The PDK used here is IHP SG13G2 with a modified .lib file: the timing, capacitance and power values were changed, while the .lef, .gds and wire RC files are unchanged. All results below are for the modified .lib, and differ from what the original PDK gives.

--- src/rtl/fp_addsub_gen.sv ---
// Multi-cycle floating-point adder/subtractor: unpack, align, add, normalise, round, hold result.
// Define FP_ADDSUB_SUBNORMAL_EN for gradual underflow; otherwise subnormals flush to zero.
module fp_addsub_gen #(
  parameter int unsigned EXP_W = 8,
  parameter int unsigned MAN_W = 23
) (
  input  logic                       clk,
  input  logic                       rst,
  input  logic                       in_valid,
  output logic                       in_ready,
  input  logic                       op_sub,
  input  logic [EXP_W+MAN_W:0]       in_a,
  input  logic [EXP_W+MAN_W:0]       in_b,
  output logic                       out_valid,
  input  logic                       out_ready,
  output logic [EXP_W+MAN_W:0]       out_z,
  output logic                       overflow,
  output logic                       underflow,
  output logic                       invalid,
  output logic                       inexact
);
  localparam int unsigned W  = 1 + EXP_W + MAN_W;
  localparam int unsigned MW = MAN_W + 4;   // hidden + fraction + guard/round/sticky
  localparam int unsigned XW = EXP_W + 1;   // exponent with headroom for overflow detection
  localparam int unsigned DW = EXP_W + 7;   // wide enough to compare against MW

  typedef enum logic [2:0] {IDLE, UNPACK, ALIGN, ADD, NORM, ROUND, OUT} state_t;
  state_t state, state_next;

  logic [W-1:0]  a_q, b_q;
  logic          sub_q, sa_q, sb_q, zsign_q, zero_q, ftz_q;
  logic [XW-1:0] ea_q, eb_q;
  logic [MW-1:0] ma_q, mb_q;
  logic [MW:0]   sum_q;

  // Returns {flushed_nonzero, exponent, mantissa with GRS}.
  function automatic logic [XW+MW:0] unpack(input logic [W-1:0] x);
    logic [EXP_W-1:0] e;
    logic [MAN_W-1:0] f;
    e = x[W-2:MAN_W];
    f = x[MAN_W-1:0];
    if (e != '0) unpack = {1'b0, XW'(e), 1'b1, f, 3'b000};
`ifdef FP_ADDSUB_SUBNORMAL_EN
    else unpack = {1'b0, XW'(1), 1'b0, f, 3'b000};
`else
    else unpack = {|f, XW'(1), MW'(0)};
`endif
  endfunction

  logic [XW+MW:0] ua, ub;
  logic           sbe, a_nan, b_nan, a_inf, b_inf, special;
  logic [W-1:0]   z_sp, z_rnd, z_next;
  logic [3:0]     fl_sp, fl_rnd, fl_next;   // {overflow, underflow, invalid, inexact}
  logic           a_big, big_s, sml_s;
  logic [XW-1:0]  big_e, sml_e, norm_e, re;
  logic [MW-1:0]  big_m, sml_m, sml_al, norm_m;
  logic [DW-1:0]  diff, ash, lz, limit, nsh;
  logic [MW:0]    sum;
  logic [MAN_W+1:0] rnd;
  logic [MAN_W:0] rm;
  logic           inx, load_out;

  // Datapath combinational logic for every stage.
  always_comb begin
    ua = unpack(a_q);
    ub = unpack(b_q);
    sbe   = b_q[W-1] ^ sub_q;
    a_nan = (&a_q[W-2:MAN_W]) && (|a_q[MAN_W-1:0]);
    b_nan = (&b_q[W-2:MAN_W]) && (|b_q[MAN_W-1:0]);
    a_inf = (&a_q[W-2:MAN_W]) && !(|a_q[MAN_W-1:0]);
    b_inf = (&b_q[W-2:MAN_W]) && !(|b_q[MAN_W-1:0]);
    special = a_nan || b_nan || a_inf || b_inf;
    fl_sp = 4'b0000;
    if (a_nan || b_nan || (a_inf && b_inf && (a_q[W-1] != sbe))) begin
      z_sp  = {1'b0, {EXP_W{1'b1}}, 1'b1, (MAN_W-1)'(0)};
      fl_sp = 4'b0010;
    end else if (a_inf) z_sp = {a_q[W-1], {EXP_W{1'b1}}, MAN_W'(0)};
    else                z_sp = {sbe, {EXP_W{1'b1}}, MAN_W'(0)};

    // Alignment: larger magnitude first, shift the other right with sticky.
    a_big = (ea_q > eb_q) || ((ea_q == eb_q) && (ma_q >= mb_q));
    big_e = a_big ? ea_q : eb_q;
    sml_e = a_big ? eb_q : ea_q;
    big_m = a_big ? ma_q : mb_q;
    sml_m = a_big ? mb_q : ma_q;
    big_s = a_big ? sa_q : sb_q;
    sml_s = a_big ? sb_q : sa_q;
    diff  = DW'(big_e) - DW'(sml_e);
    ash   = (diff > DW'(MW - 1)) ? DW'(MW - 1) : diff;
    sml_al = (sml_m >> ash) | MW'(|(sml_m & ~({MW{1'b1}} << ash)));

    sum = (sa_q ^ sb_q) ? ({1'b0, ma_q} - {1'b0, mb_q}) : ({1'b0, ma_q} + {1'b0, mb_q});

    // Normalisation: carry-out right shift, else leading-zero left shift clamped at exponent 1.
    lz = DW'(MW);
    for (int i = 0; i < MW; i++) if (sum_q[i]) lz = DW'(MW - 1 - i);
    limit = DW'(ea_q) - DW'(1);
    nsh   = (lz < limit) ? lz : limit;
    if (sum_q[MW]) begin
      norm_m = {sum_q[MW:2], sum_q[1] | sum_q[0]};
      norm_e = ea_q + XW'(1);
    end else begin
      norm_m = sum_q[MW-1:0] << nsh;
      norm_e = ea_q - XW'(nsh);
    end

    // Round to nearest even, then encode.
    inx = |ma_q[2:0];
    rnd = {1'b0, ma_q[MW-1:3]} + (MAN_W+2)'(ma_q[2] & (ma_q[1] | ma_q[0] | ma_q[3]));
    rm  = rnd[MAN_W+1] ? rnd[MAN_W+1:1] : rnd[MAN_W:0];
    re  = rnd[MAN_W+1] ? (ea_q + XW'(1)) : ea_q;
    if (zero_q) begin
      z_rnd  = {zsign_q, (W-1)'(0)};
      fl_rnd = {1'b0, ftz_q, 1'b0, ftz_q};
    end else if (re >= XW'({EXP_W{1'b1}})) begin
      z_rnd  = {sa_q, {EXP_W{1'b1}}, MAN_W'(0)};
      fl_rnd = 4'b1001;
    end else if (!rm[MAN_W]) begin
`ifdef FP_ADDSUB_SUBNORMAL_EN
      z_rnd  = {sa_q, EXP_W'(0), rm[MAN_W-1:0]};
      fl_rnd = {1'b0, inx, 1'b0, inx};
`else
      z_rnd  = {sa_q, (W-1)'(0)};
      fl_rnd = 4'b0101;
`endif
    end else begin
      z_rnd  = {sa_q, re[EXP_W-1:0], rm[MAN_W-1:0]};
      fl_rnd = {1'b0, ftz_q, 1'b0, inx | ftz_q};
    end
  end

  always_ff @(posedge clk) begin
    if (rst) state <= IDLE;
    else     state <= state_next;
  end

  always_comb begin
    state_next = state;
    load_out   = 1'b0;
    z_next     = z_rnd;
    fl_next    = fl_rnd;
    case (state)
      IDLE:   if (in_valid && in_ready) state_next = UNPACK;
      UNPACK: begin
        if (special) begin
          state_next = OUT;
          load_out   = 1'b1;
          z_next     = z_sp;
          fl_next    = fl_sp;
        end else state_next = ALIGN;
      end
      ALIGN:  state_next = ADD;
      ADD:    state_next = NORM;
      NORM:   state_next = ROUND;
      ROUND: begin
        state_next = OUT;
        load_out   = 1'b1;
      end
      OUT:     if (out_valid && out_ready) state_next = IDLE;
      default: state_next = IDLE;
    endcase
  end

  // Stage registers; contents are don't-care outside an operation.
  always_ff @(posedge clk) begin
    case (state)
      IDLE: if (in_valid && in_ready) begin
        a_q   <= in_a;
        b_q   <= in_b;
        sub_q <= op_sub;
      end
      UNPACK: begin
        sa_q  <= a_q[W-1];
        sb_q  <= sbe;
        ea_q  <= ua[XW+MW-1:MW];
        ma_q  <= ua[MW-1:0];
        eb_q  <= ub[XW+MW-1:MW];
        mb_q  <= ub[MW-1:0];
        ftz_q <= ua[XW+MW] | ub[XW+MW];
      end
      ALIGN: begin
        sa_q <= big_s;
        sb_q <= sml_s;
        ea_q <= big_e;
        ma_q <= big_m;
        mb_q <= sml_al;
      end
      ADD: begin
        sum_q   <= sum;
        zsign_q <= sa_q & sb_q;
      end
      NORM: begin
        ma_q   <= norm_m;
        ea_q   <= norm_e;
        zero_q <= (sum_q == '0);
      end
      default: ;
    endcase
  end

  always_ff @(posedge clk) begin
    if (rst) begin
      out_valid <= 1'b0;
      in_ready  <= 1'b1;
      out_z     <= '0;
      {overflow, underflow, invalid, inexact} <= 4'b0000;
    end else begin
      out_valid <= (state == OUT) && !(out_valid && out_ready);
      in_ready  <= (state_next == IDLE);
      if (load_out) begin
        out_z <= z_next;
        {overflow, underflow, invalid, inexact} <= fl_next;
      end
    end
  end
endmodule

--- config.mk ---
export PLATFORM = ihp-sg13g2
export DESIGN_NAME = fp_addsub_gen
export DESIGN_NICKNAME = d
export VERILOG_FILES = /design/src/rtl/fp_addsub_gen.sv
export SDC_FILE = /design/constraint.sdc
export NUM_CORES = 1
export LEC_CHECK = 0
export ABC_CLOCK_PERIOD_IN_PS = 10800
export BUFFER_PORTS_ARGS = -buffer_cell sg13g2_buf_2
export CAP_MARGIN = 20
export CORE_UTILIZATION = 35
export CTS_CLUSTER_DIAMETER = 200
export DETAILED_ROUTE_END_ITERATION = 6
export LIB_FILES = /design/modified/sg13g2_stdcell_typ_1p20V_25C.lib
export PLACE_DENSITY = 0.6
export SLEW_MARGIN = 10
export SYNTH_ARGS = -nofsm -noshare
export SYNTH_HDL_FRONTEND = slang
export SYNTH_SLANG_ARGS = --single-unit
--- constraint.sdc ---
create_clock -name clk -period 10.8 [get_ports clk]
set_clock_uncertainty 0.05 [all_clocks]
set_input_delay 1.08 -clock clk [delete_from_list [all_inputs] [get_ports clk]]
set_output_delay 1.08 -clock clk [all_outputs]
set_load 0.02 [all_outputs]
--- ihp-sg13g2_excerpts/config.mk ---
# From ihp-sg13g2/config.mk (excerpt)
# The design's config.mk overrides what is set with ?=.
export DONT_USE_CELLS += \
sg13g2_lgcp_1 \
sg13g2_sighold \
sg13g2_slgcp_1 \
sg13g2_dfrbp_2
export IO_PLACER_V ?= Metal2
export IO_PLACER_H ?= Metal3
export CORE_MARGIN ?= 17.5
export PLACE_DENSITY ?= 0.65
export MIN_ROUTING_LAYER    ?= Metal2
export MAX_ROUTING_LAYER    ?= Metal5
--- ihp-sg13g2_excerpts/tech.lef ---
# From ihp-sg13g2/lef/sg13g2_tech.lef (excerpt)
LAYER Metal2
  TYPE ROUTING ;
  DIRECTION VERTICAL ;
  PITCH 0.48 ;
  WIDTH 0.20 ;
END Metal2
LAYER Metal3
  TYPE ROUTING ;
  DIRECTION HORIZONTAL ;
  PITCH 0.42 ;
  WIDTH 0.20 ;
END Metal3
LAYER Metal4
  TYPE ROUTING ;
  DIRECTION VERTICAL ;
  PITCH 0.48 ;
  WIDTH 0.20 ;
END Metal4
LAYER Metal5
  TYPE ROUTING ;
  DIRECTION HORIZONTAL ;
  PITCH 0.42 ;
  WIDTH 0.20 ;
END Metal5
# From ihp-sg13g2/lef/sg13g2_stdcell.lef (excerpt)
SITE CoreSite
  CLASS CORE ;
  SIZE 0.48 BY 3.78 ;
END CoreSite
--- ihp-sg13g2_excerpts/setRC.tcl ---
# From ihp-sg13g2/setRC.tcl (excerpt)
# Resistance in kohm and capacitance in pF, per um of wire. Final timing uses extracted values instead.
set_layer_rc -layer Metal2 -resistance 2.53519E-03 -capacitance 1.69121E-04
set_layer_rc -layer Metal3 -resistance 1.54329E-03 -capacitance 1.82832E-04
set_layer_rc -layer Metal4 -resistance 6.31424E-04 -capacitance 1.66454E-04
set_layer_rc -layer Metal5 -resistance 6.84051E-04 -capacitance 8.57431E-05
set_wire_rc -signal -resistance 2.07259E-03 -capacitance 1.73072E-04
set_wire_rc -clock -resistance 2.48603E-03 -capacitance 1.44812E-04
--- ihp-sg13g2_excerpts/modified/cells.lib ---
/* modified .lib (not the original values) */
/* An excerpt, not the whole library; the values are the modified ones that the flow read. Cells:
   for some kinds of gate, the type with the most total area after synthesis of run 1. It also
   covers part of the worst setup path after layout of run 1. Some of that path's arcs have their
   delay table, with only the index points near the path's slews and loads. Of an arc's conditions,
   only those that set its delay on the path are kept. The other tables are samples, cut to their
   first index points. Everything else is left out. */
/* /design/modified/sg13g2_stdcell_typ_1p20V_25C.lib (modified) */
library (sg13g2_stdcell_typ_1p20V_25C) {
  delay_model : table_lookup;
  capacitive_load_unit (1,pf);
  leakage_power_unit : "1pW";
  time_unit : "1ns";
  voltage_unit : "1V";
  nom_voltage : 1.2;
  power_lut_template (POWER_7x7ds1) {
    variable_1 : input_transition_time;
    variable_2 : total_output_net_capacitance;
  }
  lu_table_template (TIMING_DELAY_7x7ds1) {
    variable_1 : input_net_transition;
    variable_2 : total_output_net_capacitance;
  }
  power_lut_template (passive_POWER_7x1ds1) {
    variable_1 : input_transition_time;
  }
  cell (sg13g2_a21oi_1) {
    area : 9.072;
    cell_leakage_power : 130.504;
    pin (Y) {
      direction : "output";
      function : "!((A1*A2)+B1)";
    }
    pin (A1) {
      direction : "input";
      capacitance : 0.00340573;
    }
    pin (A2) {
      direction : "input";
      capacitance : 0.00344592;
    }
    pin (B1) {
      direction : "input";
      capacitance : 0.00325247;
    }
  }
  cell (sg13g2_a22oi_1) {
    area : 10.8486;
    pin (Y) {
      direction : "output";
      function : "!((A1*A2)+(B1*B2))";
      timing () {
        related_pin : "A2";
        timing_sense : negative_unate;
        timing_type : combinational;
        when : "(A1 * B1)";
        cell_rise (TIMING_DELAY_7x7ds1) {
          index_1 ("0.0966, 0.174");
          index_2 ("0.001, 0.0234");
          values ( \
            "0.0850366, 0.210134", \
            "0.102529, 0.236506" \
          );
        }
      }
    }
    pin (A1) {
      direction : "input";
      capacitance : 0.00350708;
    }
    pin (A2) {
      direction : "input";
      capacitance : 0.00349813;
    }
    pin (B1) {
      direction : "input";
      capacitance : 0.00343279;
    }
    pin (B2) {
      direction : "input";
      capacitance : 0.00340739;
    }
  }
  cell (sg13g2_and2_1) {
    area : 9.072;
    cell_leakage_power : 121.097;
    pin (X) {
      direction : "output";
      function : "(A*B)";
      timing () {
        related_pin : "B";
        timing_sense : positive_unate;
        timing_type : combinational;
        cell_rise (TIMING_DELAY_7x7ds1) {
          index_1 ("0.0186, 0.0966, 0.174, 0.3294");
          index_2 ("0.001, 0.0234");
          values ( \
            "0.116926, 0.230517", \
            "0.16794, 0.282833", \
            "0.202719, 0.319588", \
            "0.252886, 0.37392" \
          );
        }
      }
    }
    pin (A) {
      direction : "input";
      capacitance : 0.00251713;
    }
    pin (B) {
      direction : "input";
      capacitance : 0.00251076;
    }
  }
  cell (sg13g2_buf_1) {
    area : 7.2576;
    cell_leakage_power : 124.658;
    pin (X) {
      direction : "output";
      function : "A";
      timing () {
        related_pin : "A";
        timing_sense : positive_unate;
        timing_type : combinational;
        cell_rise (TIMING_DELAY_7x7ds1) {
          index_1 ("0.0966, 0.174, 0.3294");
          index_2 ("0.0234, 0.039, 0.0648");
          values ( \
            "0.179074, 0.23145, 0.317628", \
            "0.204935, 0.257212, 0.343535", \
            "0.243245, 0.295423, 0.381356" \
          );
        }
      }
    }
    pin (A) {
      direction : "input";
      capacitance : 0.00201442;
    }
  }
  cell (sg13g2_dfrbpq_1) {
    area : 48.9888;
    cell_leakage_power : 387.992;
    pin (Q) {
      direction : "output";
      function : "IQ";
      timing () {
        related_pin : "CLK";
        timing_sense : non_unate;
        timing_type : rising_edge;
        cell_rise (TIMING_DELAY_7x7ds1) {
          index_1 ("0.0186, 0.0966");
          index_2 ("0.039, 0.0648, 0.108");
          values ( \
            "0.304603, 0.387253, 0.524727", \
            "0.348604, 0.430843, 0.568407" \
          );
        }
      }
    }
    pin (CLK) {
      direction : "input";
      capacitance : 0.00285277;
      internal_power () {
        rise_power (passive_POWER_7x1ds1) {
          index_1 ("0.0186, 0.0966");
          values ( \
            "0.00607574, 0.00586328" \
          );
        }
      }
    }
    pin (D) {
      direction : "input";
      capacitance : 0.00146221;
    }
    pin (RESET_B) {
      direction : "input";
      capacitance : 0.00523926;
    }
    ff (IQ,IQN) {
      clear : "RESET_B'";
      clocked_on : "CLK";
      next_state : "D";
    }
  }
  cell (sg13g2_inv_1) {
    area : 5.4432;
    cell_leakage_power : 68.0435;
    pin (Y) {
      direction : "output";
      function : "!(A)";
      timing () {
        related_pin : "A";
        timing_sense : negative_unate;
        timing_type : combinational;
        cell_rise (TIMING_DELAY_7x7ds1) {
          index_1 ("0.0186, 0.0966, 0.174");
          index_2 ("0.001, 0.0234, 0.039");
          values ( \
            "0.0289962, 0.119705, 0.180673", \
            "0.0561651, 0.179604, 0.243002", \
            "0.0697376, 0.227052, 0.297844" \
          );
        }
      }
    }
    pin (A) {
      direction : "input";
      capacitance : 0.0028101;
    }
  }
  cell (sg13g2_mux2_1) {
    area : 18.144;
    cell_leakage_power : 221.705;
    pin (X) {
      direction : "output";
      function : "(!S*A0)+(S*A1)";
      timing () {
        related_pin : "A0";
        timing_sense : positive_unate;
        timing_type : combinational;
        cell_rise (TIMING_DELAY_7x7ds1) {
          index_1 ("0.0186, 0.0966, 0.174");
          index_2 ("0.001, 0.0234, 0.039");
          values ( \
            "0.0769849, 0.1458, 0.189055", \
            "0.111591, 0.18073, 0.22408", \
            "0.13514, 0.20515, 0.248638" \
          );
        }
      }
      internal_power () {
        related_pin : "S";
        rise_power (POWER_7x7ds1) {
          index_1 ("0.0186, 0.0966");
          index_2 ("0.001, 0.0234, 0.039");
          values ( \
            "0.00653527, 0.00680931, 0.00682911", \
            "0.00646951, 0.00672965, 0.00677169" \
          );
        }
      }
    }
    pin (A0) {
      direction : "input";
      capacitance : 0.00233566;
    }
    pin (A1) {
      direction : "input";
      capacitance : 0.00242307;
    }
    pin (S) {
      direction : "input";
      capacitance : 0.00424226;
    }
  }
  cell (sg13g2_nand2_1) {
    area : 7.2576;
    cell_leakage_power : 57.6844;
    pin (Y) {
      direction : "output";
      function : "!(A*B)";
    }
    pin (A) {
      direction : "input";
      capacitance : 0.00277049;
    }
    pin (B) {
      direction : "input";
      capacitance : 0.002859;
    }
  }
  cell (sg13g2_nand3b_1) {
    area : 12.7008;
    pin (Y) {
      direction : "output";
      function : "!(!A_N*B*C)";
      timing () {
        related_pin : "A_N";
        timing_sense : positive_unate;
        timing_type : combinational;
        cell_rise (TIMING_DELAY_7x7ds1) {
          index_1 ("0.174, 0.3294");
          index_2 ("0.001, 0.0234, 0.039");
          values ( \
            "0.140266, 0.22432, 0.280046", \
            "0.178952, 0.265015, 0.320243" \
          );
        }
      }
    }
    pin (A_N) {
      direction : "input";
      capacitance : 0.00213366;
    }
    pin (B) {
      direction : "input";
      capacitance : 0.00285417;
    }
    pin (C) {
      direction : "input";
      capacitance : 0.00287025;
    }
  }
  cell (sg13g2_nor2_1) {
    area : 7.2576;
    cell_leakage_power : 71.3142;
    pin (Y) {
      direction : "output";
      function : "!(A+B)";
    }
    pin (A) {
      direction : "input";
      capacitance : 0.00334475;
    }
    pin (B) {
      direction : "input";
      capacitance : 0.00321097;
    }
  }
  cell (sg13g2_nor4_1) {
    area : 10.8864;
    pin (Y) {
      direction : "output";
      function : "!(A+B+C+D)";
      timing () {
        related_pin : "C";
        timing_sense : negative_unate;
        timing_type : combinational;
        cell_rise (TIMING_DELAY_7x7ds1) {
          index_1 ("0.0966, 0.174, 0.3294");
          index_2 ("0.001, 0.0234, 0.039");
          values ( \
            "0.111841, 0.359156, 0.528387", \
            "0.127463, 0.381679, 0.551041", \
            "0.150202, 0.427104, 0.598147" \
          );
        }
      }
    }
    pin (A) {
      direction : "input";
      capacitance : 0.00328543;
    }
    pin (B) {
      direction : "input";
      capacitance : 0.0033033;
    }
    pin (C) {
      direction : "input";
      capacitance : 0.00326956;
    }
    pin (D) {
      direction : "input";
      capacitance : 0.00311585;
    }
  }
  cell (sg13g2_o21ai_1) {
    area : 9.072;
    cell_leakage_power : 101.312;
    pin (Y) {
      direction : "output";
      function : "!((A1+A2)*B1)";
      timing () {
        related_pin : "A1";
        timing_sense : negative_unate;
        timing_type : combinational;
        cell_fall (TIMING_DELAY_7x7ds1) {
          index_1 ("0.0966, 0.174, 0.3294, 0.6408");
          index_2 ("0.001, 0.0234");
          values ( \
            "0.0966401, 0.233053", \
            "0.11865, 0.272313", \
            "0.14714, 0.336005", \
            "0.181621, 0.433565" \
          );
        }
      }
      internal_power () {
        related_pin : "B1";
        rise_power (POWER_7x7ds1) {
          index_1 ("0.0186, 0.0966, 0.174");
          index_2 ("0.001, 0.0234");
          values ( \
            "0.00146722, 0.00191215", \
            "0.00133435, 0.00170767", \
            "0.00146281, 0.00158234" \
          );
        }
      }
    }
    pin (A1) {
      direction : "input";
      capacitance : 0.00286582;
    }
    pin (A2) {
      direction : "input";
      capacitance : 0.00283951;
    }
    pin (B1) {
      direction : "input";
      capacitance : 0.00272819;
    }
  }
  cell (sg13g2_or2_1) {
    area : 9.072;
    cell_leakage_power : 133.278;
    pin (X) {
      direction : "output";
      function : "(A+B)";
      timing () {
        related_pin : "A";
        timing_sense : positive_unate;
        timing_type : combinational;
        cell_rise (TIMING_DELAY_7x7ds1) {
          index_1 ("0.0186, 0.0966, 0.174");
          index_2 ("0.001, 0.0234, 0.039");
          values ( \
            "0.0518574, 0.112554, 0.152512", \
            "0.086048, 0.147226, 0.187233", \
            "0.108097, 0.170075, 0.210044" \
          );
        }
      }
    }
    pin (A) {
      direction : "input";
      capacitance : 0.00293781;
    }
    pin (B) {
      direction : "input";
      capacitance : 0.00273357;
    }
  }
  cell (sg13g2_tiehi) {
    area : 7.2576;
    cell_leakage_power : 74.9053;
    pin (L_HI) {
      direction : "output";
      function : "1";
    }
  }
  cell (sg13g2_xnor2_1) {
    area : 14.5152;
    cell_leakage_power : 151.918;
    pin (Y) {
      direction : "output";
      function : "!(A^B)";
      timing () {
        related_pin : "B";
        timing_sense : positive_unate;
        timing_type : combinational;
        when : "A";
        cell_fall (TIMING_DELAY_7x7ds1) {
          index_1 ("0.3294, 0.6408, 1.263");
          index_2 ("0.001, 0.0234");
          values ( \
            "0.207104, 0.337699", \
            "0.261193, 0.39716", \
            "0.328198, 0.475265" \
          );
        }
      }
    }
    pin (A) {
      direction : "input";
      capacitance : 0.00579044;
    }
    pin (B) {
      direction : "input";
      capacitance : 0.00524096;
    }
  }
}
The following results are with the modified .lib, not the original.
* Word level (Yosys, flattened, before mapping)
Cells that the tools add are included. W data, S select, Z words.
Word-level totals: input bits 69, word-level logic and storage cells 158, flip-flop bits (word level) 211, bits in read-only memories 0, RAM bits 0, memories kept 0, output and inout port bits 38, bits in latches 0
Cells by class: equality and inequality tests 9, $mul 0, bitwise logic cells 12, div/mod/pow operators 0, $lt $le $gt $ge 5, reduce and logical (&&, ||, !) cells 34, shift-type cells 3, $add $sub $neg 7, muxes and demuxes 66
Operators by type and width (number):
- $mux W15 | 28
- $mux W32 | 5
- $mux W27 | 3
- $pmux W27 S3 | 1
- $mux W37 | 2
- $mux W31 | 2
- $pmux W27 S2 | 1
- $reduce_or A23 Y1 | 2
- $mux W9 | 4
- $add A27 B27 Y28 | 1
- $logic_not A28 Y1 | 1
- $mux W28 | 1
- $sub A27 B27 Y28 | 1
- $and A27 B27 Y27 | 1
- $ge A27 B27 Y1 | 1
- $not A27 Y27 | 1
- $or A27 B1 Y27 | 1
- $pmux W9 S3 | 1
- $reduce_or A27 Y1 | 1
- $shl A27 B15 Y27 | 1
- $shl A27 B15 Y27 const A | 1
- $shr A27 B15 Y27 | 1
- $add A24 B1 Y25 | 1
- $mux W24 | 1
- 33 further kinds | 73

* Depth between registers and ports, before layout
Gate-level depths: netlist of run 1.
word-level depth 32, gate-level depth with buffers 25, depth with buffers taken out 16

* Least setup slack after synthesis of run 1
No wires, ideal clock.
kind reg-to-reg, start register ma_q[4], end register out_z[20], data required time 10.595 ns, clock period less this slack 3.788 ns, path buffers 9, library setup time 0.155 ns, setup slack 7.012 ns, cell stages (with the launch flop) 24, arrival 3.583 ns, cells stage by stage dfrbpq_1 > buf_8 > and4_1 > buf_2 > nand4_1 > buf_2 > nor4_1 > and2_1 > and2_1 > buf_2 > and4_1 > buf_4 > and4_1 > buf_2 > nand4_1 > buf_4 > xnor2_1 > nor4_1 > o21ai_1 > a22oi_1 > nand3b_1 > buf_8 > buf_8 > o21ai_1
On the way: word-level cells in the longest chain between the ends 7, elaborated cells between the ends (all ways) 9, classes of those cells add/sub (1); order compare (1); mux (7)
Ends and longest elaborated chain:
- from (decl) | line 33 | logic [MW-1:0] ma_q, mb_q;
- from (signal assigned) | line 176 | ma_q <= ua[MW-1:0];
- from (signal assigned) | line 185 | ma_q <= big_m;
- from (signal assigned) | line 193 | ma_q <= norm_m;
- $add A24 B1 Y25 * | line 109 | rnd = {1'b0, ma_q[MW-1:3]} + (MAN_W+2)'(ma_q[2] & (ma_q[1] | ma_q[0] | ma_q[3]));
- $mux W9 or $mux W24 (tied branches) | line 111, 110
- $ge A9 B8 Y1 or $mux W31 (tied branches) | line 115, 118
- $mux W31 * | line 115 | end else if (re >= XW'({EXP_W{1'b1}})) begin
- $mux W32 * | line 112 | if (zero_q) begin
- $mux W32 | line 145 | if (special) begin
- $mux W32 * | line 142 | case (state)
- to (signal assigned) | line 211 | out_z <= z_next;
- to (decl) | line 16 | output logic [EXP_W+MAN_W:0] out_z,
Mark *: on every way between the ends. The rest lies on a longest branch, timed or not. A chain may end at the register's enable or synchronous reset.

* Worst setup path in the final report of run 1
start register ma_q[2], end register out_z[3]
On the way: word-level cells in the longest chain between the ends 8, elaborated cells between the ends (all ways) 10, classes of those cells add/sub (1); order compare (1); mux (7); bitwise (1)
Ends and longest elaborated chain (line):
- $and A1 B1 Y1 * | 109
- $add A24 B1 Y25 * | 109
- $mux W9 or $mux W24 (tied branches) | 111, 110
- $ge A9 B8 Y1 or $mux W31 (tied branches) | 115, 118
- $mux W31 * | 115
- $mux W32 * | 112
- $mux W32 | 145
- $mux W32 * | 142
Marked as above.

* The excerpt's cells in the synthesized netlist of run 1
Cells by type:
- dfrbpq_1 | number 210, total area 10287.6 um2
- mux2_1 | number 144, total area 2612.7 um2
- o21ai_1 | number 251, total area 2277.1 um2
- buf_1 | number 258, total area 1872.5 um2
- nand2_1 | number 257, total area 1865.2 um2
- a21oi_1 | number 172, total area 1560.4 um2
- nor2_1 | number 176, total area 1277.3 um2
- xnor2_1 | number 67, total area 972.5 um2
- a22oi_1 | number 74, total area 802.8 um2
- inv_1 | number 102, total area 555.2 um2
- nor4_1 | number 41, total area 446.3 um2
- and2_1 | number 46, total area 417.3 um2
- or2_1 | number 25, total area 226.8 um2
- nand3b_1 | number 10, total area 127.0 um2
- tiehi | number 1, total area 7.3 um2
- types not in the excerpt (20) | number 576, total area 7774.7 um2
- all cells | number 2410, total area 33082.8 um2

* Cell delays on the worst setup path of the routed design of run 1
Loads are pin plus wire capacitance. Wire resistance can move a delay away from a plain table lookup.
Launch: kind reg-to-reg, clock arrival at the launching flip-flop 0.3203 ns
Arc by arc:
- dfrbpq_1 | timing arc CLK to Q, edge in and out rise to rise, input wire delay 0.0000 ns, input transition 0.0326 ns, fanout 8, output load 0.0604 pF, arc delay 0.3800 ns
- and4_1 | timing arc B to X, edge in and out rise to rise, input wire delay 0.0016 ns, input transition 0.2862 ns, fanout 4, output load 0.0243 pF, arc delay 0.4894 ns
- nand4_1 | timing arc D to Y, edge in and out rise to fall, input wire delay 0.0005 ns, input transition 0.1972 ns, fanout 3, output load 0.0169 pF, arc delay 0.3382 ns
- nor4_1 | timing arc B to Y, edge in and out fall to rise, input wire delay 0.0003 ns, input transition 0.2873 ns, fanout 2, output load 0.0114 pF, arc delay 0.2784 ns
- and2_1 | timing arc B to X, edge in and out rise to rise, input wire delay 0.0001 ns, input transition 0.2357 ns, fanout 2, output load 0.0101 pF, arc delay 0.2706 ns
- and2_1 | timing arc B to X, edge in and out rise to rise, input wire delay 0.0000 ns, input transition 0.1013 ns, fanout 4, output load 0.0184 pF, arc delay 0.2590 ns
- and4_1 | timing arc D to X, edge in and out rise to rise, input wire delay 0.0002 ns, input transition 0.1454 ns, fanout 4, output load 0.0228 pF, arc delay 0.4322 ns
- and4_1 | timing arc D to X, edge in and out rise to rise, input wire delay 0.0006 ns, input transition 0.1903 ns, fanout 3, output load 0.0312 pF, arc delay 0.4924 ns
- nand4_1 | timing arc D to Y, edge in and out rise to fall, input wire delay 0.0010 ns, input transition 0.2385 ns, fanout 7, output load 0.0396 pF, arc delay 0.5882 ns
- xnor2_1 | timing arc B to Y, edge in and out fall to fall, input wire delay 0.0009 ns, input transition 0.5865 ns, fanout 2, output load 0.0100 pF, arc delay 0.3058 ns
- nor4_1 | timing arc C to Y, edge in and out fall to rise, input wire delay 0.0001 ns, input transition 0.1821 ns, fanout 1, output load 0.0062 pF, arc delay 0.1880 ns
- o21ai_1 | timing arc A1 to Y, edge in and out rise to fall, input wire delay 0.0000 ns, input transition 0.1599 ns, fanout 1, output load 0.0041 pF, arc delay 0.1354 ns
- a22oi_1 | timing arc A2 to Y, edge in and out fall to rise, input wire delay 0.0000 ns, input transition 0.0976 ns, fanout 4, output load 0.0230 pF, arc delay 0.2084 ns
- nand3b_1 | timing arc A_N to Y, edge in and out rise to rise, input wire delay 0.0002 ns, input transition 0.2071 ns, fanout 3, output load 0.0210 pF, arc delay 0.2238 ns
- buf_1 | timing arc A to X, edge in and out rise to rise, input wire delay 0.0005 ns, input transition 0.1357 ns, fanout 8, output load 0.0534 pF, arc delay 0.2909 ns
- buf_1 | timing arc A to X, edge in and out rise to rise, input wire delay 0.0031 ns, input transition 0.2665 ns, fanout 7, output load 0.0342 pF, arc delay 0.2634 ns
- buf_1 | timing arc A to X, edge in and out rise to rise, input wire delay 0.0012 ns, input transition 0.1753 ns, fanout 8, output load 0.0366 pF, arc delay 0.2490 ns
- o21ai_1 | timing arc A1 to Y, edge in and out rise to fall, input wire delay 0.0007 ns, input transition 0.1860 ns, fanout 1, output load 0.0024 pF, arc delay 0.1310 ns
End of the path: arrival 5.8555 ns, data required time 10.9132 ns, setup slack 5.0577 ns

The following results are with the modified .lib, not the original.
==> flow_metrics.py, run 1 <==
metrics = {
    "clock_tree": {
        "cts.htree.levels": 2,
        "cts.sinks": 210,
        "cts_resized": 0,
        "cts_tree": "built",
        "cts_setup_buffers": 0,
        "cts_buffers": 32,
        "clk_latency_ns": 0.33,
        "clock_path_buffers": 3,
        "path_clk_slew_ns": 0.03,
        "cts_hold_buf": 0,
        "root_buffer": "buf_16",
    },
    "layout": {
        "regArea_mm2": 0.0103,
        "fillers": 5866,
        "instances_no_fill": 2660,
        "multiInputGateArea_mm2": 0.0195,
        "nNetsFinal": 2729,
        "drive_gt1_share_pct": 5.41,
        "antenna_cells": 0,
        "syn2layout_area_growth_pct": 8.94,
    },
    "timing": {
        "rsz0062_at_grt": "false",
        "setup_viol": 0,
        "fmax_mhz": 174,
        "finalHoldViolCount": 0,
        "worst_slew_margin_rel_pct": 72.0,
        "drv_slew": 0,
        "tns_ns": 0,
        "layout_worst_path_cycle_share_pct": 53.2,
        "tightest_slew_ns": 0.702,
        "fin_crit_ns": 5.74,
        "drv_fanout": 0,
    },
    "yosys": {
        "synth_area_leaders": "dfrbpq_1 (31%), mux2_1 (7.9%), o21ai_1 (6.9%)",
        "synthXorXnorAreaFrac_pct": 4.17,
        "yosys.area.top_type": "dfrbpq_1",
        "synthCells": 2410,
        "yosysTopAreaCellShare_pct": 31.1,
        "syn-mean-instance-area_um2": 13.7,
        "synth_warnings": 1,
        "syn_area_mm2": 0.0331,
        "synthMuxAreaShare_pct": 13.0,
        "yosysUniqueCellTypes": 35,
        "synth_compound_area_share_pct": 19.7,
        "synth_comb_area_leader": "simple AND/OR/NAND/NOR gates",
        "ys.flop_type": "dfrbpq_1",
        "synth-seq-cells": 210,
        "ys_seq_area_share_pct": 31.1,
        "yosys.area_share.simple_pct": 22.0,
    },
    "floorplan": {
        "start_util_pct": 35.7,
        "io_pins": 107,
        "die_area_mm2": 0.117,
        "nWellTaps": 0,
        "die_x_um": 342,
        "die_y_um": 342,
        "rows": 80,
        "core_mm2": 0.0928,
    },
    "route": {
        "vias": 18700,
        "ant_nets": 0,
        "initialDrtViolationCount": 1690,
        "drc": 0,
        "drt-vias-per-instance": 7.05,
        "wire_per_inst_um": 35.7,
        "routed_wl_um": 95000,
        "first_pass_iters": 5,
    },
    "critical_path": {
        "critPathArrivalTime_ns": 5.86,
        "cp-end-kind": "flop",
        "path_max_fanout": 8,
        "cp.required_ns": 10.91,
        "ff2ff_setup_slack_ns": 5.06,
        "critPathLaunchType": "flop",
        "path_class": "reg2reg",
    },
    "hold_path": {
        "min_path_type": "reg2reg",
    },
    "global_route": {
        "overflow": 0,
        "antenna_found_initial": 0,
        "grt_pass1_wl_um": 138000,
        "grt_use_total_pct": 10.3,
        "grt_max_degree": 9,
        "grt_pass1_vias": 17900,
    },
    "placement": {
        "hpwl_um": 78800,
        "numPortBuffers": 106,
        "globalplace.congestion": 0.543,
        "place_inst": 2626,
    },
    "run": {
        "drv_cap": 0,
    },
    "status": {
        "outcome": "completed",
    },
}
final timing paths:
kind	start	endpoint	cells after the start
hold / removal	out_z[17]	out_z[17]	2
hold reg to reg	out_z[17]	out_z[17]	2
setup reg to reg	ma_q[2]	out_z[3]	17
setup / recovery	ma_q[2]	out_z[3]	17
cell usage in the layout (no fill, tap or decap), drive strengths merged:
| cell | count |
|---|---|
| buf | 374 |
| nand2 | 257 |
| o21ai | 251 |
| dfrbpq | 210 |
| tiehi | 210 |
| nor2 | 176 |
| a21oi | 172 |
| mux2 | 144 |
| inv | 103 |
| a221oi | 95 |
| a22oi | 74 |
| xnor2 | 67 |
| nand3 | 64 |
| nor3 | 63 |
| nand2b | 53 |
| and2 | 46 |
| mux4 | 44 |
| nor4 | 43 |
| nor2b | 42 |
| a21o | 40 |
| nand4 | 32 |
| xor2 | 28 |
| or2 | 25 |
| or3 | 13 |
| and3 | 10 |
| nand3b | 10 |
| and4 | 8 |
| or4 | 6 |
cells by family after synthesis:
group,Yosys count
compound gates,632
buf+inv,436
other cells,1
simple gates,848
xor+xnor,95
mux,188
flops,210
cells in the mapped netlist, drive strengths merged (10+ instances only):
library cell,n
buf,333
or2,25
nor3,63
nand2,257
nor2b,42
or3,13
nor4,43
nand2b,53
mux2,144
nand3,64
nor2,176
dfrbpq,210
mux4,44
a21o,40
o21ai,251
a22oi,74
a221oi,95
xnor2,67
and2,46
nand3b,10
a21oi,172
nand4,32
xor2,28
inv,103
and3,10
area by class of cell:
| type | instances | area share [%] |
|---|---|---|
| Clock buffer | 34 | 4.28 |
| Multi-Input combinational cell | 1763 | 54.0 |
| Timing Repair Buffer | 340 | 7.38 |
| Sequential cell | 210 | 28.5 |
| Tie cell | 210 | 4.23 |
| Inverter | 103 | 1.56 |
stage by stage:
step	hold WS, ns	util (%)	worst slack (ns)	area (um2)
detailed placement	0.284	37.2	5.13	34500
CTS	0.294	38.9	5.11	36000
global route	0.316	38.9	4.69	36000
finish	0.288	38.9	5.06	36000
floorplan	0.287	-	7.01	34600
global placement	0.279	37.2	5.21	34500
routing by layer:
metal | vias up | track usage [%] | wire length, um
Metal1 | 8933 | - | -
Metal2 | 8768 | 24.4 | 43800
Metal3 | 1014 | 16.8 | 43000
Metal4 | 32 | 0.662 | 7660
Metal5 | - | 0.134 | 514
state kept, by name (all words and copies together) (netlist names), 3 cells and up:
name and flops:
eb_q 8, ma_q 27, mb_q 27, sum_q 28
out_z 32, a_q 32, ea_q 9, state 3
b_q 32
worst max-delay path, stage by stage, from the launching register on:
cell      delay (ns)
dfrbpq_1        0.38
and4_1          0.49
nand4_1         0.34
nor4_1          0.28
and2_1          0.27
and2_1          0.26
and4_1          0.43
and4_1          0.49
nand4_1         0.59
xnor2_1         0.31
nor4_1          0.19
o21ai_1         0.14
a22oi_1         0.21
nand3b_1        0.22
buf_1           0.29
buf_1           0.26
buf_1           0.25
o21ai_1         0.13
Power of run 1 is left out: the tool's default activity adds up to more than one toggle a clock period on the data nets, which glitch-free logic cannot reach.
==> run 2: changes to the inputs <==
- ABC_AREA: not set -> 1
- ABC_CLOCK_PERIOD_IN_PS: 10800 -> 4600
- PLACE_DENSITY: 0.6 -> 0.62
- clock period: 10.8 -> 4.6 ns (I/O delays scaled with it)
The following results are with the modified .lib, not the original.
==> run 2 against run 1 <==
  * The flow now finishes with violations (negative setup slack)
  * Synthesized cell count grew 5.5%
  * Synthesized area shrank 6.0%
  * Maximum frequency grew 20%
  * Die area shrank 5.4%
  * Routed wire length shrank 10%
  * Count of clock-buffer cells in the layout is the same
==> flow_metrics.py, run 2 <==
metrics = {
    "clock_tree": {
        "root_buffer": "buf_16",
        "cts_buffers": 32,
        "path_clk_slew_ns": 0.03,
        "cts_hold_buf": 0,
        "cts_tree": "built",
        "cts.sinks": 210,
        "clk_latency_ns": 0.30,
        "clock_path_buffers": 3,
        "cts.htree.levels": 2,
    },
    "route": {
        "ant_nets": 0,
        "drc": 0,
        "vias": 18700,
        "first_pass_iters": 5,
        "routed_wl_um": 85000,
        "drt-vias-per-instance": 6.09,
        "initialDrtViolationCount": 1365,
        "wire_per_inst_um": 27.6,
    },
    "floorplan": {
        "die_area_mm2": 0.111,
        "nWellTaps": 0,
        "start_util_pct": 35.5,
        "core_mm2": 0.0877,
        "rows": 78,
        "die_x_um": 333,
        "io_pins": 107,
        "die_y_um": 333,
    },
    "yosys": {
        "syn-mean-instance-area_um2": 12.2,
        "synth_most_common_cell": "nor2_1",
        "ys.flop_type": "dfrbpq_1",
        "yosysTopAreaCellShare_pct": 33.1,
        "ys_seq_area_share_pct": 33.1,
        "yosys.area.top_type": "dfrbpq_1",
        "yosys.area_share.simple_pct": 29.3,
        "synthCells": 2542,
        "synth_comb_area_leader": "simple AND/OR/NAND/NOR gates",
        "synthMuxAreaShare_pct": 1.81,
        "synth_compound_area_share_pct": 19.5,
        "synth-seq-cells": 210,
        "synthXorXnorAreaFrac_pct": 1.91,
        "yosysUniqueCellTypes": 39,
        "synth_warnings": 1,
        "syn_area_mm2": 0.0311,
        "synth_area_leaders": "dfrbpq_1 (33%), nor2_1 (14%), a21oi_1 (12%)",
        "synthTopCellsByCount": "nor2_1 (582), a21oi_1 (410), inv_1 (283), dfrbpq_1 (210), nor3_1 (142)",
    },
    "critical_path": {
        "cp_slowest_cell": "dfrbpq_2",
        "max_stage_delay_ns": 0.22,
        "cpLargestDelayFamily": "buffers and inverters",
        "cpMostUsedCell": "buf_1",
        "critPathArrivalTime_ns": 4.90,
        "setup.worst_path.start": "ma_q[2]",
        "path_buf_inv": 39,
        "path_max_fanout": 3,
        "cp.required_ns": 4.71,
        "rr_startpoint": "ma_q[2]",
        "path_class": "reg2reg",
        "cp-end-kind": "flop",
        "critPathLaunchType": "flop",
        "ff2ff_setup_slack_ns": -0.18,
    },
    "global_route": {
        "grt_use_total_pct": 9.38,
        "use_metal3_pct": 15.3,
        "antenna_found_initial": 0,
        "grt_pass1_vias": 17600,
        "gr-usage-metal2_pct": 21.9,
        "grt_pass1_wl_um": 122000,
        "grt_use_metal4_pct": 0.886,
        "grt_max_degree": 9,
        "busiest_layer": "Metal2",
        "overflow": 0,
    },
    "layout": {
        "antenna_cells": 0,
        "fillers": 5662,
        "multiInputGateArea_mm2": 0.0167,
        "syn2layout_area_growth_pct": 17.7,
        "mostFrequentLayoutCell": "nor2_1",
        "drive_gt1_share_pct": 15.2,
        "layout_common_cells": "nor2_1 (571), a21oi_1 (394), buf_1 (349)",
        "nNetsFinal": 3149,
        "final_util_pct": 41.7,
        "top_regs": "a_q: 32 flops, b_q: 32 flops, out_z: 32 flops",
        "regArea_mm2": 0.0103,
    },
    "timing": {
        "tns_ns": -0.184,
        "setup_ws_ns": -0.184,
        "holdWs_ns": 0.284,
        "layout_worst_path_cycle_share_pct": 104,
        "worst_slew_margin_rel_pct": 71.9,
        "tightest_slew_ns": 0.705,
        "drv_fanout": 0,
        "fmax_mhz": 209,
        "finalHoldViolCount": 0,
        "setup_viol": 1,
        "rsz0062_at_grt": "true",
        "drv_slew": 0,
        "fin_crit_ns": 4.78,
    },
    "hold_path": {
        "min_from": "out_z[17]",
        "min_path_type": "reg2reg",
    },
    "status": {
        "violations": "negative setup slack",
        "outcome": "complete, but fails checks",
    },
    "placement": {
        "hpwl_um": 69500,
        "numPortBuffers": 106,
        "pre_cts_ws_ns": -0.103,
        "globalplace.congestion": 0.575,
    },
    "run": {
        "drv_cap": 0,
    },
}
## run 2: layout make-up
type	instances	share of cell area, %
Inverter	341	5.82
Sequential cell	210	28.1
Tie cell	210	4.16
Clock buffer	34	4.21
Timing Repair Buffer	513	12.0
Multi-Input combinational cell	1772	45.7
## run 2: final timing paths
path / to / depth (start not counted)
max: sum_q[6] / 51
min: out_z[17] / 2
max reg2reg: sum_q[6] / 51
min reg2reg: out_z[17] / 2
## run 2: worst register-to-register path: cells and delay by family (launching register included)
family | cells | stage delay [ns]
and+or+nand+nor | 9 | 0.72
buffers and inverters | 39 | 3.40
AOI/OAI and AO/OA | 2 | 0.12
xor gates and xnor gates | 1 | 0.15
DFF | 1 | 0.22
## run 2: repair_timing
action / CTS / global route
gates resized for setup: 13 / 133
pin swaps: 0 / 46
setup buffers: 1 / 161
endpoints found under the setup margin: 18 / 91
## run 2: logic make-up (layout without fill, tap and decap cells)
logic type	after synthesis	count (layout)
DFF	210	210
xor gates and xnor gates	41	41
buffers and inverters	559	888
AOI/OAI and AO/OA	609	609
muxes	31	31
other	1	210
and+or+nand+nor	1091	1091
## run 2: through the flow
| step | std cells | cell area, um2 |
|---|---|---|
| 2_1_floorplan | 2751 | 32600 |
| 3_3_place_gp | 2883 | 33100 |
| 3_5_place_dp | 2884 | 33100 |
| 4_1_cts | 2919 | 34700 |
| 5_1_grt | 3080 | 36600 |
| 6_report | 3080 | 36600 |
## run 2: routing by layer
| layer | wire length, um | up-vias |
|---|---|---|
| Metal3 | 37600 | 864 |
| Metal2 | 40300 | 8550 |
| Metal5 | 229 | - |
| Metal4 | 6810 | 19 |
| Metal1 | - | 9311 |
Power of run 2 is left out for the same reason.
==> run 3: changes to the inputs <==
- CORE_MARGIN: not set -> 35
- CORE_UTILIZATION: 35 -> 57
- PLACE_DENSITY: 0.62 -> 0.88
The following results are with the modified .lib, not the original.
==> run 3 against run 2 <==
  * The run still ends with negative setup slack unresolved
  * Non-clock buffer count fell by 41
  * Setup slack got worse by 0.39 ns
  * Worst hold slack got worse by 0.054 ns
  * Maximum frequency fell by 7.5%
  * Count of clock-buffer cells in the layout did not move
  * Cell count fell by 1.3%
  * Critical path depth fell by 12
  * Final area barely moved
  * Die area fell by 17%
  * Global-route usage rose by 1.5 points
  * Largest cell class unchanged
  * Highest routed layer unchanged
==> flow_metrics.py, run 3 (synthesis results as in run 2) <==
metrics = {
    "global_route": {
        "grt_pass1_wl_um": 121000,
        "overflow": 0,
        "grt_use_total_pct": 10.9,
        "antenna_found_initial": 0,
        "grt_pass1_vias": 17200,
        "grt_max_degree": 9,
    },
    "run": {
        "drv_cap": 0,
    },
    "critical_path": {
        "critPathLaunchType": "flop",
        "cp.required_ns": 4.75,
        "cpLargestDelayFamily": "buffers and inverters",
        "max_stage_delay_ns": 0.33,
        "ff2ff_path_depth": 39,
        "cp-end-kind": "flop",
        "path_buf_inv": 28,
        "path_max_fanout": 6,
        "worst-path-stages": 39,
        "critPathArrivalTime_ns": 5.32,
        "cpMostUsedCell": "buf_1",
        "cp_slowest_cell": "dfrbpq_1",
        "path_class": "reg2reg",
    },
    "placement": {
        "pre_cts_ws_ns": -0.213,
        "numPortBuffers": 106,
        "hpwl_um": 65900,
        "globalplace.congestion": 0.580,
    },
    "layout": {
        "top_regs": "a_q: 32 flops, b_q: 32 flops, out_z: 32 flops",
        "fillers": 2478,
        "antenna_cells": 0,
        "drive_gt1_share_pct": 17.4,
        "mostFrequentLayoutCell": "nor2_1",
        "nNetsFinal": 3108,
        "layout_common_cells": "nor2_1 (551), a21oi_1 (386), buf_1 (303)",
        "syn2layout_area_growth_pct": 17.8,
    },
    "hold_path": {
        "hold_depth": 3,
        "min_path_type": "in2reg",
    },
    "status": {
        "outcome": "complete, but fails checks",
        "violations": "negative setup slack",
    },
    "timing": {
        "setup_ws_ns": -0.570,
        "fin_crit_ns": 5.17,
        "setup_viol": 41,
        "layout_worst_path_cycle_share_pct": 112,
        "finalHoldViolCount": 0,
        "drv_slew": 0,
        "tns_ns": -8.02,
        "tightest_slew_ns": 0.561,
        "fmax_mhz": 193,
        "rsz0062_at_grt": "true",
        "drv_fanout": 0,
        "worst_slew_margin_rel_pct": 77.6,
    },
    "route": {
        "routed.top_layer": "Metal5",
        "drc": 0,
        "wire_per_inst_um": 29.8,
        "first_pass_iters": 5,
        "drt-metal2-wl_um": 39200,
        "dr_wl_metal4_um": 14100,
        "drt-vias-per-instance": 6.81,
        "route.metal3.wl_um": 36400,
        "routed_wl_um": 90700,
        "initialDrtViolationCount": 2491,
        "vias": 20700,
        "ant_nets": 0,
    },
    "floorplan": {
        "nWellTaps": 0,
        "die_x_um": 304,
        "rows": 61,
        "start_util_pct": 57.8,
        "io_pins": 107,
        "core_mm2": 0.0538,
        "die_y_um": 304,
        "die_area_mm2": 0.0922,
    },
    "clock_tree": {
        "cts.sinks": 210,
        "cts_buffers": 32,
        "clk_latency_ns": 0.37,
        "cts_tree": "built",
        "clock_path_buffers": 3,
        "root_buffer": "buf_8",
        "cts.htree.levels": 2,
        "path_clk_slew_ns": 0.03,
    },
}
-- run 3: metal layers --
metal | up-vias | track usage (%)
Metal1 | 9229 | -
Metal4 | 181 | 1.13
Metal3 | 2023 | 16.8
Metal2 | 9254 | 26.7
Metal5 | - | 0
-- run 3: path summary, 6_finish.rpt --
check              endpoint  startpoint  slack (ns)
hold / removal      a_q[10]    in_a[10]        0.23
hold reg to reg   out_z[31]   out_z[31]        0.28
setup / recovery    ea_q[0]     ea_q[6]       -0.57
setup reg to reg    ea_q[0]     ea_q[6]       -0.57
-- run 3: area by class of cell --
cell class              count  area [um2]  share of cell area, %
tie cells                 210        1520                   4.16
flip-flops and latches    210       10300                   28.1
multi-input cells        1772       17000                   46.3
clock buffers              34        1430                   3.91
repair buffers            472        4310                   11.8
inverters                 341        2130                   5.80
-- run 3: tightest hold or removal path, stage by stage --
cell,delay [ns]
buf_2,0.07
nor2_1,0.05
a21oi_1,0.03
-- run 3: timing repair --
action | in CTS | in global routing
pin swaps | 5 | 65
endpoints found under the setup margin | 46 | 96
gates resized for setup | 17 | 204
setup buffers | 13 | 144
hold buffers | 0 | 0
-- run 3: per-stage QoR --
stage | area [um2] | hold WS (ns) | util (%) | std cells
finish | 36600 | 0.230 | 68.1 | 3039
global route | 36600 | 0.196 | 68.1 | 3039
CTS | 34500 | 0.203 | 64.1 | 2897
detailed placement | 32900 | 0.273 | 61.1 | 2850
global placement | 32800 | 0.272 | 61.1 | 2849
floorplan | 32600 | 0.260 | - | 2751
Power of run 3 is left out for the same reason.
